## config.mk

```make
export PLATFORM = ihp-sg13g2
export DESIGN_NAME = vga_text_render
export DESIGN_NICKNAME = d
export VERILOG_FILES = /design/src/rtl/vga_text_render.sv
export SDC_FILE = /design/constraint.sdc
export NUM_CORES = 1
export LEC_CHECK = 0
export BUFFER_PORTS_ARGS = -buffer_cell sg13g2_buf_2
export CORE_MARGIN = 30
export CORE_UTILIZATION = 56
export DETAILED_ROUTE_END_ITERATION = 10
export MAX_ROUTING_LAYER = Metal4
export PLACE_DENSITY = 0.95
export SYNTH_ARGS = -nofsm -noshare
export SYNTH_HDL_FRONTEND = slang
export SYNTH_SLANG_ARGS = --single-unit
```

## constraint.sdc

```tcl
create_clock -name clk -period 4 [get_ports clk]
set_input_delay 0.4 -clock clk [delete_from_list [all_inputs] [get_ports clk]]
set_output_delay 0.4 -clock clk [all_outputs]
set_load 0.03 [all_outputs]
```

## src/rtl/vga_text_render.sv

```systemverilog
`timescale 1ns/1ps
// vga_text_render
//   Text-mode pixel renderer for an 800x600 raster built from 8x16 glyph cells.
//   A three-stage fetch pipeline (text RAM -> font ROM -> glyph bit) plus an
//   output register turns the timing stage's hc/vc into an RGB332 pixel, with a
//   blinking underline cursor. Syncs and vidon travel alongside in shift chains.
//
// Ports
//   clk, clr               pixel clock, synchronous active-high reset
//   hc, vc                 horizontal / vertical counters from the timing stage
//   vidon                  active-video flag
//   hsync_i, vsync_i       raw syncs from the timing stage
//   tram_addr / tram_data  text RAM word address (registered) / word read back
//   font_addr / font_data  font ROM address {char, glyph_row} / glyph row bits
//   bg_color               global background colour (RGB332)
//   cur_en, cur_col, cur_row  cursor enable and cell position
//   red, green, blue       registered pixel colour
//   hsync_o, vsync_o       syncs aligned with the colour outputs
module vga_text_render #(
    parameter int COLS       = 100,
    parameter int ROWS       = 37,
    parameter int BLINK_LOG2 = 5
) (
    input  logic        clk,
    input  logic        clr,
    input  logic [11:0] hc,
    input  logic [11:0] vc,
    input  logic        vidon,
    input  logic        hsync_i,
    input  logic        vsync_i,
    output logic [11:0] tram_addr,
    input  logic [15:0] tram_data,
    output logic [11:0] font_addr,
    input  logic [7:0]  font_data,
    input  logic [7:0]  bg_color,
    input  logic        cur_en,
    input  logic [6:0]  cur_col,
    input  logic [5:0]  cur_row,
    output logic [2:0]  red,
    output logic [2:0]  green,
    output logic [1:0]  blue,
    output logic        hsync_o,
    output logic        vsync_o
);

    function automatic logic [7:0] pick_colour(input logic vld, input logic oob,
                                               input logic pix, input logic cur,
                                               input logic [7:0] fg,
                                               input logic [7:0] bg);
        if (!vld)
            return 8'h00;
        if (oob)
            return bg;
        if (pix || cur)
            return fg;
        return bg;
    endfunction

    logic [6:0]  col;
    logic [2:0]  gx;
    logic [5:0]  row;
    logic [3:0]  gr;
    logic [11:0] row_ext;
    logic [11:0] cell_addr;
    logic        cell_oob;
    logic        cur_valid;
    logic        cur_hit;
    logic        unused_bits;

    logic [BLINK_LOG2:0] frame_cnt;

    logic       vld_p0, vld_p1, vld_p2;
    logic       hs_p0, hs_p1, hs_p2;
    logic       vs_p0, vs_p1, vs_p2;
    logic [7:0] rgb_q;

    logic [3:0] gr_p0;
    logic [2:0] gx_p0, gx_p1;
    logic       oob_p0, oob_p1, oob_p2;
    logic       cur_p0, cur_p1, cur_p2;
    logic [7:0] fg_p1, fg_p2;
    logic       pix_p2;

    assign col = hc[9:3];
    assign gx  = hc[2:0];
    assign row = vc[9:4];
    assign gr  = vc[3:0];
    assign unused_bits = ^{hc[11:10], vc[11:10]};

    // row*100 + col as row*64 + row*32 + row*4 + col, kept to 12 bits
    assign row_ext   = {6'b0, row};
    assign cell_addr = (row_ext << 6) + (row_ext << 5) + (row_ext << 2) + {5'b0, col};

    assign cell_oob  = (32'(row) >= ROWS) || (32'(col) >= COLS);
    assign cur_valid = (32'(cur_row) < ROWS) && (32'(cur_col) < COLS);
    // underline cursor: last two glyph rows of the cursor cell, during blink-on phase
    assign cur_hit   = cur_en && frame_cnt[BLINK_LOG2] && cur_valid &&
                       (row == cur_row) && (col == cur_col) && (gr[3:1] == 3'b111);

    always_ff @(posedge clk) begin
        if (clr) begin
            vld_p0    <= 1'b0;
            vld_p1    <= 1'b0;
            vld_p2    <= 1'b0;
            hs_p0     <= 1'b1;
            hs_p1     <= 1'b1;
            hs_p2     <= 1'b1;
            vs_p0     <= 1'b1;
            vs_p1     <= 1'b1;
            vs_p2     <= 1'b1;
            hsync_o   <= 1'b1;
            vsync_o   <= 1'b1;
            frame_cnt <= '0;
            tram_addr <= 12'd0;
            font_addr <= 12'd0;
            rgb_q     <= 8'h00;
        end else begin
            // stage 1: cell address out to text RAM
            vld_p0    <= vidon;
            hs_p0     <= hsync_i;
            vs_p0     <= vsync_i;
            tram_addr <= cell_addr;
            if (hc == 12'd0 && vc == 12'd0)
                frame_cnt <= frame_cnt + {{BLINK_LOG2{1'b0}}, 1'b1};
            // stage 2: character code out to font ROM
            vld_p1    <= vld_p0;
            hs_p1     <= hs_p0;
            vs_p1     <= vs_p0;
            font_addr <= {tram_data[7:0], gr_p0};
            // stage 3: glyph bit picked (data path below)
            vld_p2    <= vld_p1;
            hs_p2     <= hs_p1;
            vs_p2     <= vs_p1;
            // output: colour and syncs leave together
            hsync_o   <= hs_p2;
            vsync_o   <= vs_p2;
            rgb_q     <= pick_colour(vld_p2, oob_p2, pix_p2, cur_p2, fg_p2, bg_color);
        end
    end

    always_ff @(posedge clk) begin
        // stage 1
        gr_p0  <= gr;
        gx_p0  <= gx;
        oob_p0 <= cell_oob;
        cur_p0 <= cur_hit;
        // stage 2
        gx_p1  <= gx_p0;
        oob_p1 <= oob_p0;
        cur_p1 <= cur_p0;
        fg_p1  <= tram_data[15:8];
        // stage 3
        pix_p2 <= font_data[3'd7 - gx_p1];
        oob_p2 <= oob_p1;
        cur_p2 <= cur_p1;
        fg_p2  <= fg_p1;
    end

    assign red   = rgb_q[7:5];
    assign green = rgb_q[4:2];
    assign blue  = rgb_q[1:0];

endmodule

```

# Word level (Yosys, flattened, before mapping)
# Cells that the tools add are included.
# word_totals
input_bits,75
register_bits,82
out_inout_bits,34
ramBits,0
n_memories,0
latch_bits,0
rom_bits,0
# op_classes
bitwise_logic,0
addsub,5
n_reduce_logical,11
n_eq_ne,3
n_mux,17
mul,0
order_cmp,5
div_mod_pow,0
shifts,0
# ops
cell,count
two-way mux 8 bit,6
logical NOT 12 bit,2
adder 12 x 11 -> 12 bit,1
adder 12 x 7 -> 12 bit,1
adder 12 x 8 -> 12 bit,1
two-way mux 1 bit,10
equality test 7 bit,1
"greater-or-equal comparator 7 bit, second input constant",1
logical AND 1 bit,7
"less-than comparator 7 bit, second input constant",1
"adder 6 x 1 -> 6 bit, second input constant",1
equality test 6 bit,1
"greater-or-equal comparator 6 bit, second input constant",1
"less-than comparator 6 bit, second input constant",1
"less-than comparator 3 x 4 -> 1 bit, second input constant",1
binary-select mux 1 bit (select 3 bit),1
"equality test 3 bit, second input constant",1
"subtractor 3 bit, first input constant",1
logical OR 1 bit,2

# Depth between registers and ports, before layout
# Gate-level depths: netlist of run 1.
# logic_depth
word_depth,10
depth_mapped,9
ltp_nobuf,7

# Worst setup path after synthesis of run 1
# Ideal clock, no wire load.
# synth_timing
path_kind,input to register
from,input vc[5]
to,register tram_addr[11]
setup_ns,0.124
setup_slack_ns,2.448
arrival_time_ns,1.429
path_buffers,1
path_stages,8
path_cell_list,buf_8 > xor2_1 > a221oi_1 > or4_1 > a221oi_1 > o21ai_1 > and3_1 > or4_1
# synth_between
elab_chain_len,3
# synth_lines
element,line_no,source
"start, declared",27,"input logic [11:0] vc,"
adder 12 x 11 -> 12 bit,92,"assign cell_addr = (row_ext << 6) + (row_ext << 5) + (row_ext << 2) + {5'b0, col};"
adder 12 x 8 -> 12 bit (*),92,
adder 12 x 7 -> 12 bit (*),92,
"end signal, assigned",122,tram_addr <= cell_addr;
"end, declared",31,"output logic [11:0] tram_addr,"
# Mark *: on every way between the ends. The rest lies on a longest branch, timed or not.
# A chain may end at the register's enable or synchronous reset.

# Final worst setup path of run 1
# layout_timing
from,input vc[6]
to,register tram_addr[11]
# The elaborated chain is that of the path after synthesis.

==> results of run 1 <==
==> cells in the final DEF, fill, tap and decap left out, types with 7 or more instances in the layout <==
cell type  count
buf_2        108
dfrbpq_1      82
tiehi         82
nor2b_1       29
xnor2_1       28
nor2_1        25
inv_1         19
o21ai_1       17
buf_8         16
buf_1         16
and2_1        14
nand2_1       13
mux2_1        11
or2_1         10
nor3_1         8
xor2_1         8
a21oi_1        8
nand3_1        7
==> stage by stage <==
step	power [mW]	hold slack [ns]	setup slack (ns)	utilization
after global routing	1.91	0.131	2.30	0.750
after floorplan	1.27	0.184	2.45	-
after CTS	1.86	0.147	2.38	0.750
after detailed placement	1.33	0.184	2.03	0.709
after global placement	1.33	0.184	2.16	0.709
final	1.84	0.159	2.33	0.750
==> cell families after synthesis <==
family                    after synthesis
and+or+nand+nor                       130
other                                   1
muxes                                  13
buffers and inverters                  19
AOI/OAI and AO/OA                      33
DFF                                    82
xor gates and xnor gates               36
==> flip-flops by register name (all words and copies together), names as in the netlist, 3 cells and up <==
signal,cells
font_addr,12
gr_p0,4
gx_p0,3
frame_cnt,6
rgb_q,8
fg_p1,8
tram_addr,12
fg_p2,8
gx_p1,3
==> final cells by class <==
class | count | area share
Tie cell | 82 | 0.0700
Inverter | 5 | 0.00320
Multi-Input combinational cell | 212 | 0.270
Clock inverter | 14 | 0.00896
Clock buffer | 17 | 0.0461
Timing Repair Buffer | 124 | 0.129
Sequential cell | 82 | 0.473
==> power by group <==
part,switching [mW],internal (mW)
clock,0.208,0.311
sequential,0.00643,1.14
combinational,0.101,0.0798
total,0.315,1.53
==> layer usage <==
metal / GRT usage / part of all wire / up-vias
Metal2: 0.176 / 0.57 / 1116
Metal1: - / - / 1473
Metal5: - / 0 / -
Metal3: 0.0924 / 0.39 / 89
Metal4: 0.000631 / 0.037 / 0
==> worst min path at each step <==
| stage | start | end | slack, ns | cells past startpoint |
|---|---|---|---|---|
| 6_report | tram_data[14] | fg_p1[6]$_DFF_P_ | 0.16 | 1 |
| 5_1_grt | tram_data[13] | fg_p1[5]$_DFF_P_ | 0.13 | 1 |
| 4_1_cts | tram_data[15] | fg_p1[7]$_DFF_P_ | 0.15 | 1 |
| 3_5_place_dp | cur_p0$_DFF_P_ | cur_p1$_DFF_P_ | 0.18 | 0 |
| 3_3_place_gp | fg_p1[0]$_DFF_P_ | fg_p2[0]$_DFF_P_ | 0.18 | 0 |
| 2_1_floorplan | cur_p0$_DFF_P_ | cur_p1$_DFF_P_ | 0.18 | 0 |
==> critical path, cell delays in order <==
cell      delay (ns)
buf_2           0.09
buf_1           0.15
buf_1           0.20
xor2_1          0.21
nor2_1          0.09
a21o_1          0.14
a221oi_1        0.16
o21ai_1         0.13
and3_1          0.11
or4_1           0.19
==> impl_metrics.ini, run 1 <==
[status]
status = complete, but fails checks
violations = fanout limit

[yosys]
ys_types = 31
yosys_warnings = 1
synth-simple-area-share = 0.180
synth_compound_area_frac = 0.0511
synth_mux_area_frac = 0.0425
synth_comb_area_leader = simple AND/OR/NAND/NOR gates
synth_area_leader_cell = dfrbpq_1
synthCells = 314
syn_avg_cell_area_um2 = 20.7
synth.area.top_cells = dfrbpq_1 62%, xnor2_1 6.3%, nor2b_1 4.1%, mux2_1 3.1%, nor2_1 2.8%
synth.most_common_cell = dfrbpq_1
yosys-top-cells-count = 82 x dfrbpq_1, 29 x nor2b_1, 28 x xnor2_1
syn-cell-area_um2 = 6490
ys_seq_area_frac = 0.619
yosysTopAreaCellShare = 0.619
synth_ff_type = dfrbpq_1
synthXorXnorAreaFrac = 0.0805
ys_seq_elements = 82

[detailed_routing]
avgViaCountPerCell = 5.00
wl_um = 13500
drtPass1Iterations = 4
wl_metal4_um = 495
drc = 0
postRouteAntennaNets = 0
dr_wl_metal3_um = 5270
metal2_length_um = 7740
vias = 2678
wire_per_inst_um = 25.2
drt_iter0_drc = 184

[final_layout]
nets = 599
num_antenna_cells = 0
nFillCells = 480
seqCellArea_um2 = 4020
stdcell_count = 536
multiInputGateArea_um2 = 2300
drive_above_1_share = 0.235
final_cell_area_um2 = 8500
synthToLayoutAreaGrowth_pct = 30.9

[floorplan]
tapCellCount = 0
start_util = 0.573
coreArea_um2 = 11300
die_h_um = 168
die-area_um2 = 28100
die_w_um = 168
io_pins = 109
rows = 28

[worst_setup_path]
timing.rr.start = pix_p2$_DFF_P_
r2r_end = rgb_q[6]$_SDFF_PP0_
critical_path_class = in2reg
start_kind = input pin
timing.critical_path.to_type = flop
cp.required_ns = 4.21
worst_r2r_path_depth = 3
critPathLaunch = vc[6]
crit_arrival_ns = 1.88
rrSetupSlack_ns = 2.93
cp_max_fo = 8
worstSetupEndpoint = tram_addr[11]$_SDFF_PP0_

[cts]
cts.sinks = 82
post-cts-setup-buffers = 0
clk_pin_slew_worst_paths_ns = 0.03
cts-root-buf = buf_4
clk_latency_ns = 0.33
ctsResizeCount = 0
clk_path_buf_depth = 2
hold_buffers = 0
htreeDepth = 4
numCtsBuffers = 17
cts_tree = done

[sta]
slew_viol_final = 0
max_freq_mhz = 599
slew_headroom = 0.789
hold_viol = 0
fin_skew_ns = 0.00415
worst_slew_pin_slew_ns = 0.529
fin_crit_sh = 0.417
drv_fanout = 1
setup_violations = 0
finalSetupTns_ns = 0
rsz0062_at_grt = no
period_minus_slack_ns = 1.67

[pwr]
vdd_drop_max_v = 0.00158
p_per_area_nw_per_um2 = 217
leakage_nw = 235

[placement]
dp_hpwl_um = 11400
place_congestion = 0.685
placed_cells = 505
placed_area_um2 = 8030
portBuffers = 108

[global_routing]
grt_max_degree = 17
grt_pass1_wl_um = 19700
track_usage = 0.0898
antenna_found_initial = 0
grt_pass1_vias = 2695
grt.overflow.total = 0

[hold_path]
hold_path.class = in2reg

[flow_run]
maxCapViolations = 0
Power figures use the tool's default switching activity.
==> inputs of run 2 (changes only) <==
Settings changed: CORE_UTILIZATION 56 to 52, PLACE_DENSITY 0.95 to 0.93.
Clock period 4 ns to 1.6 ns, I/O delays scaled along.
==> impl_metrics.ini, run 2 (synthesis gave the netlist of run 1 again) <==
[sta]
finalSetupTns_ns = 0
max_freq_mhz = 677
hold_viol = 0
rsz0062_at_grt = no
fin_skew_ns = 0.00366
setup_violations = 0
worst_slew_pin_slew_ns = 0.273
period_minus_slack_ns = 1.48
fin_crit_sh = 0.923
drv_fanout = 1
slew_headroom = 0.891
slew_viol_final = 0

[pwr]
p_per_area_nw_per_um2 = 521
leakage_nw = 270
vdd_drop_max_v = 0.00502

[worst_setup_path]
timing.critical_path.to_type = flop
cp_max_fo = 4
slowest_stage = dlygate4sd3_1
crit_family = simple AND/OR/NAND/NOR gates
cp.required_ns = 1.80
crit_arrival_ns = 1.68
critPathLaunch = vc[3]
timing.rr.start = pix_p2$_DFF_P_
critical_path_class = in2reg
crit_path_max_incr_delay_ns = 0.36
crit_chain = dlygate4sd3_1, buf_2, nor4_1, nand4_1, nor2_1, and3_1, nand4_1, xor2_1, nor2_1
crit_buf_inv = 2
start_kind = input pin

[cts]
numCtsBuffers = 17
clk_latency_ns = 0.33
cts_tree = done
cts-root-buf = buf_4
cts.sinks = 82
post-cts-setup-buffers = 0
clk_path_buf_depth = 2
htreeDepth = 4
clk_pin_slew_worst_paths_ns = 0.03

[global_routing]
grt_busiest_layer = Metal2
antenna_found_initial = 0
grt_pass1_vias = 2980
track_usage = 0.0937
grtUsagemetal2 = 0.184
grt_max_degree = 17
grt_pass1_wl_um = 21600
grtUsagemetal4 = 0.00385
grt_util_metal3 = 0.0934
grt.overflow.total = 0

[final_layout]
stdcell_count = 568
synthToLayoutAreaGrowth_pct = 38.1
nets = 631
largestRegisters = font_addr (12), tram_addr (12)
final_cell_mix = 109 x buf_2, 82 x dfrbpq_1, 82 x tiehi
num_antenna_cells = 0
final_common_cell = buf_2
drive_above_1_share = 0.224

[hold_path]
holdCritStartpoint = hc[4]
hold_path.class = in2reg

[placement]
place_congestion = 0.715
dp_hpwl_um = 11200
placed_cells = 511
portBuffers = 108

[floorplan]
coreArea_um2 = 12200
rows = 29
start_util = 0.532
io_pins = 109
die-area_um2 = 29500
tapCellCount = 0
die_h_um = 172
die_w_um = 172

[detailed_routing]
wire_per_inst_um = 25.7
vias = 2864
drc = 0
drtPass1Iterations = 4
drt_iter0_drc = 162
avgViaCountPerCell = 5.04
wl_um = 14600
postRouteAntennaNets = 0

[status]
status = complete, but fails checks
violations = fanout limit

[flow_run]
maxCapViolations = 0
==> run 2: cell type report <==
type,instances,area (um2)
clock buffers,17,392
clock inverters,14,76.2
fillers,513,3240
inverters,5,27.2
multi-input cells,212,2300
flip-flops and latches,82,4020
tie cells,82,595
repair buffers,156,1570
==> run 2: timing repair <==
action	4_1_cts	5_1_grt
resized for setup	0	0
endpoints found under the hold margin	26	0
hold buffers	26	0
==> run 2: final timing paths <==
kind | endpoint | cells past startpoint | slack [ns]
max | frame_cnt[5]$_SDFFE_PP0P_ | 9 | 0.12
min | tram_addr[1]$_SDFF_PP0_ | 2 | 0.03
max reg2reg | rgb_q[6]$_SDFF_PP0_ | 4 | 0.71
min reg2reg | fg_p2[7]$_DFF_P_ | 0 | 0.19
==> run 2: where the power goes <==
part / switching (mW) / internal (mW) / total, mW
combinational: 0.269 / 0.236 / 0.505
sequential: 0.0172 / 2.84 / 2.86
clock: 0.534 / 0.779 / 1.31
total: 0.820 / 3.86 / 4.68
==> run 2: metrics by stage <==
step	instance area, um2	worst slack (ns)	hold slack, ns	total power, mW	util
final	8970	0.123	0.0282	4.68	0.735
after global routing	8970	0.0283	0.0115	4.83	0.735
after CTS	8970	0.161	0.00257	4.71	0.735
after detailed placement	8080	0.0395	0.184	3.34	0.662
after global placement	8080	0.0870	0.184	3.32	0.662
after floorplan	7080	0.288	0.184	3.17	-
==> run 2: metal layers <==
layer	wire, um	up-vias
Metal1	-	1539
Metal2	8290	1226
Metal3	5610	99
Metal4	668	0
Metal5	0	-
==> inputs of run 3 (changes only) <==
Settings changed: CORE_ASPECT_RATIO set to 0.8, CORE_MARGIN 30 to 20.
==> impl_metrics.ini, run 3 (synthesis gave the netlist of run 1 again) <==
[status]
status = complete, but fails checks
violations = fanout limit

[worst_setup_path]
crit_path_max_incr_delay_ns = 0.36
critPathLaunch = hc[4]
slowest_stage = dlygate4sd3_1
crit_arrival_ns = 1.64
timing.rr.start = cur_p2$_DFF_P_
start_kind = input pin
crit_chain = dlygate4sd3_1, buf_2, nor4_1, nand4_1, nor2_1, and3_1, nand4_1, xor2_1, nor2_1
cp.required_ns = 1.81
timing.critical_path.to_type = flop
worst_r2r_path_depth = 3
critical_path_class = in2reg
cp_max_fo = 4

[final_layout]
num_antenna_cells = 0
final_cell_mix = 109 x buf_2, 82 x dfrbpq_1, 82 x tiehi
largestRegisters = font_addr (12), tram_addr (12)
nets = 628
stdcell_count = 565
final_common_cell = buf_2
drive_above_1_share = 0.225
multiInputGateArea_um2 = 2300
synthToLayoutAreaGrowth_pct = 37.9
nFillCells = 478
seqCellArea_um2 = 4020

[pwr]
internal_power_mw = 3.86
swShare = 0.176
pwr-share-seq = 0.611
p_clk_frac = 0.283
p_per_area_nw_per_um2 = 523
leakage_nw = 242
comb_power_share = 0.107
power_switching_mw = 0.826
vdd_drop_max_v = 0.00604

[global_routing]
grt_pass1_vias = 2877
grt_pass1_wl_um = 20800
grt_max_degree = 17
track_usage = 0.113
antenna_found_initial = 0
grt.overflow.total = 0

[floorplan]
start_util = 0.553
io_pins = 109
tapCellCount = 0
rows = 25
die_h_um = 140
die-area_um2 = 23100
die_w_um = 165
coreArea_um2 = 11700

[detailed_routing]
drtPass1Iterations = 4
drt_iter0_drc = 244
wl_um = 13700
avgViaCountPerCell = 4.99
postRouteAntennaNets = 0
wire_per_inst_um = 24.3
vias = 2821
drc = 0

[hold_path]
hold_path.class = in2reg
hold_depth = 2
holdCritStartpoint = hc[3]

[cts]
clk_latency_ns = 0.33
numCtsBuffers = 17
clk_path_buf_depth = 2
htreeDepth = 4
cts.sinks = 82
cts-root-buf = buf_4
cts_tree = done
clk_pin_slew_worst_paths_ns = 0.04
post-cts-setup-buffers = 0

[sta]
finalSetupTns_ns = 0
max_freq_mhz = 699
worst_slew_pin_slew_ns = 0.555
slew_viol_final = 0
period_minus_slack_ns = 1.43
fin_crit_sh = 0.894
slew_headroom = 0.779
fin_skew_ns = 0.00367
hold_viol = 0
drv_fanout = 1
rsz0062_at_grt = no
setup_violations = 0

[placement]
placed_cells = 507
place_congestion = 0.664
portBuffers = 108
dp_hpwl_um = 10400

[flow_run]
maxCapViolations = 0
-- run 3: cell types whose count changed in the layout (fill, tap and decap cells not counted), sizes merged --
cell	change
buf	-4
dlygate4sd3	+1
-- run 3: cell type report --
| type | instances | area share |
|---|---|---|
| Sequential cell | 82 | 0.448 |
| Clock buffer | 17 | 0.0438 |
| Timing Repair Buffer | 153 | 0.173 |
| Inverter | 5 | 0.00304 |
| Multi-Input combinational cell | 212 | 0.256 |
| Tie cell | 82 | 0.0664 |
| Clock inverter | 14 | 0.00851 |
-- run 3: power by group through the flow --
stage	sequential [mW]	combinational, mW	clock [mW]
after floorplan	2.94	0.233	0
after global placement	2.88	0.437	0
after detailed placement	2.89	0.448	0
after CTS	2.86	0.493	1.35
after global routing	2.86	0.543	1.43
final	2.86	0.500	1.32
-- run 3: worst max-delay path, delay by kind of cell --
family	cells	cell delay [ns]
xor+xnor	1	0.13
buf+inv	2	0.45
simple gates	6	0.90
-- run 3: repair_timing --
| item | 4_1_cts | 5_1_grt |
|---|---|---|
| resized for setup | 0 | 0 |
| hold endpoints to repair | 27 | 0 |
| hold buffers | 27 | 0 |
-- run 3: stage by stage --
step           utilization  hold WS (ns)  power (mW)  setup WS [ns]  area (um2)
2_1_floorplan            -         0.184        3.17          0.288        7080
3_3_place_gp         0.685         0.184        3.32          0.111        8050
3_5_place_dp         0.685         0.184        3.33         0.0443        8050
4_1_cts              0.762        0.0159        4.70          0.208        8960
5_1_grt              0.762       0.00458        4.84         0.0917        8960
6_report             0.762        0.0262        4.68          0.170        8960
-- run 3: routing by layer --
metal / wire [um] / vias to the layer above / track usage
Metal3: 5040 / 100 / 0.108
Metal4: 498 / 0 / 0.000976
Metal2: 8180 / 1191 / 0.231
Metal1: - / 1530 / -
Metal5: 0 / - / -
-- run 3: final timing paths --
kind	slack, ns	end
max	0.17	frame_cnt[5]$_SDFFE_PP0P_
min	0.03	tram_addr[0]$_SDFF_PP0_
max reg2reg	0.49	rgb_q[5]$_SDFF_PP0_
min reg2reg	0.19	fg_p2[6]$_DFF_P_
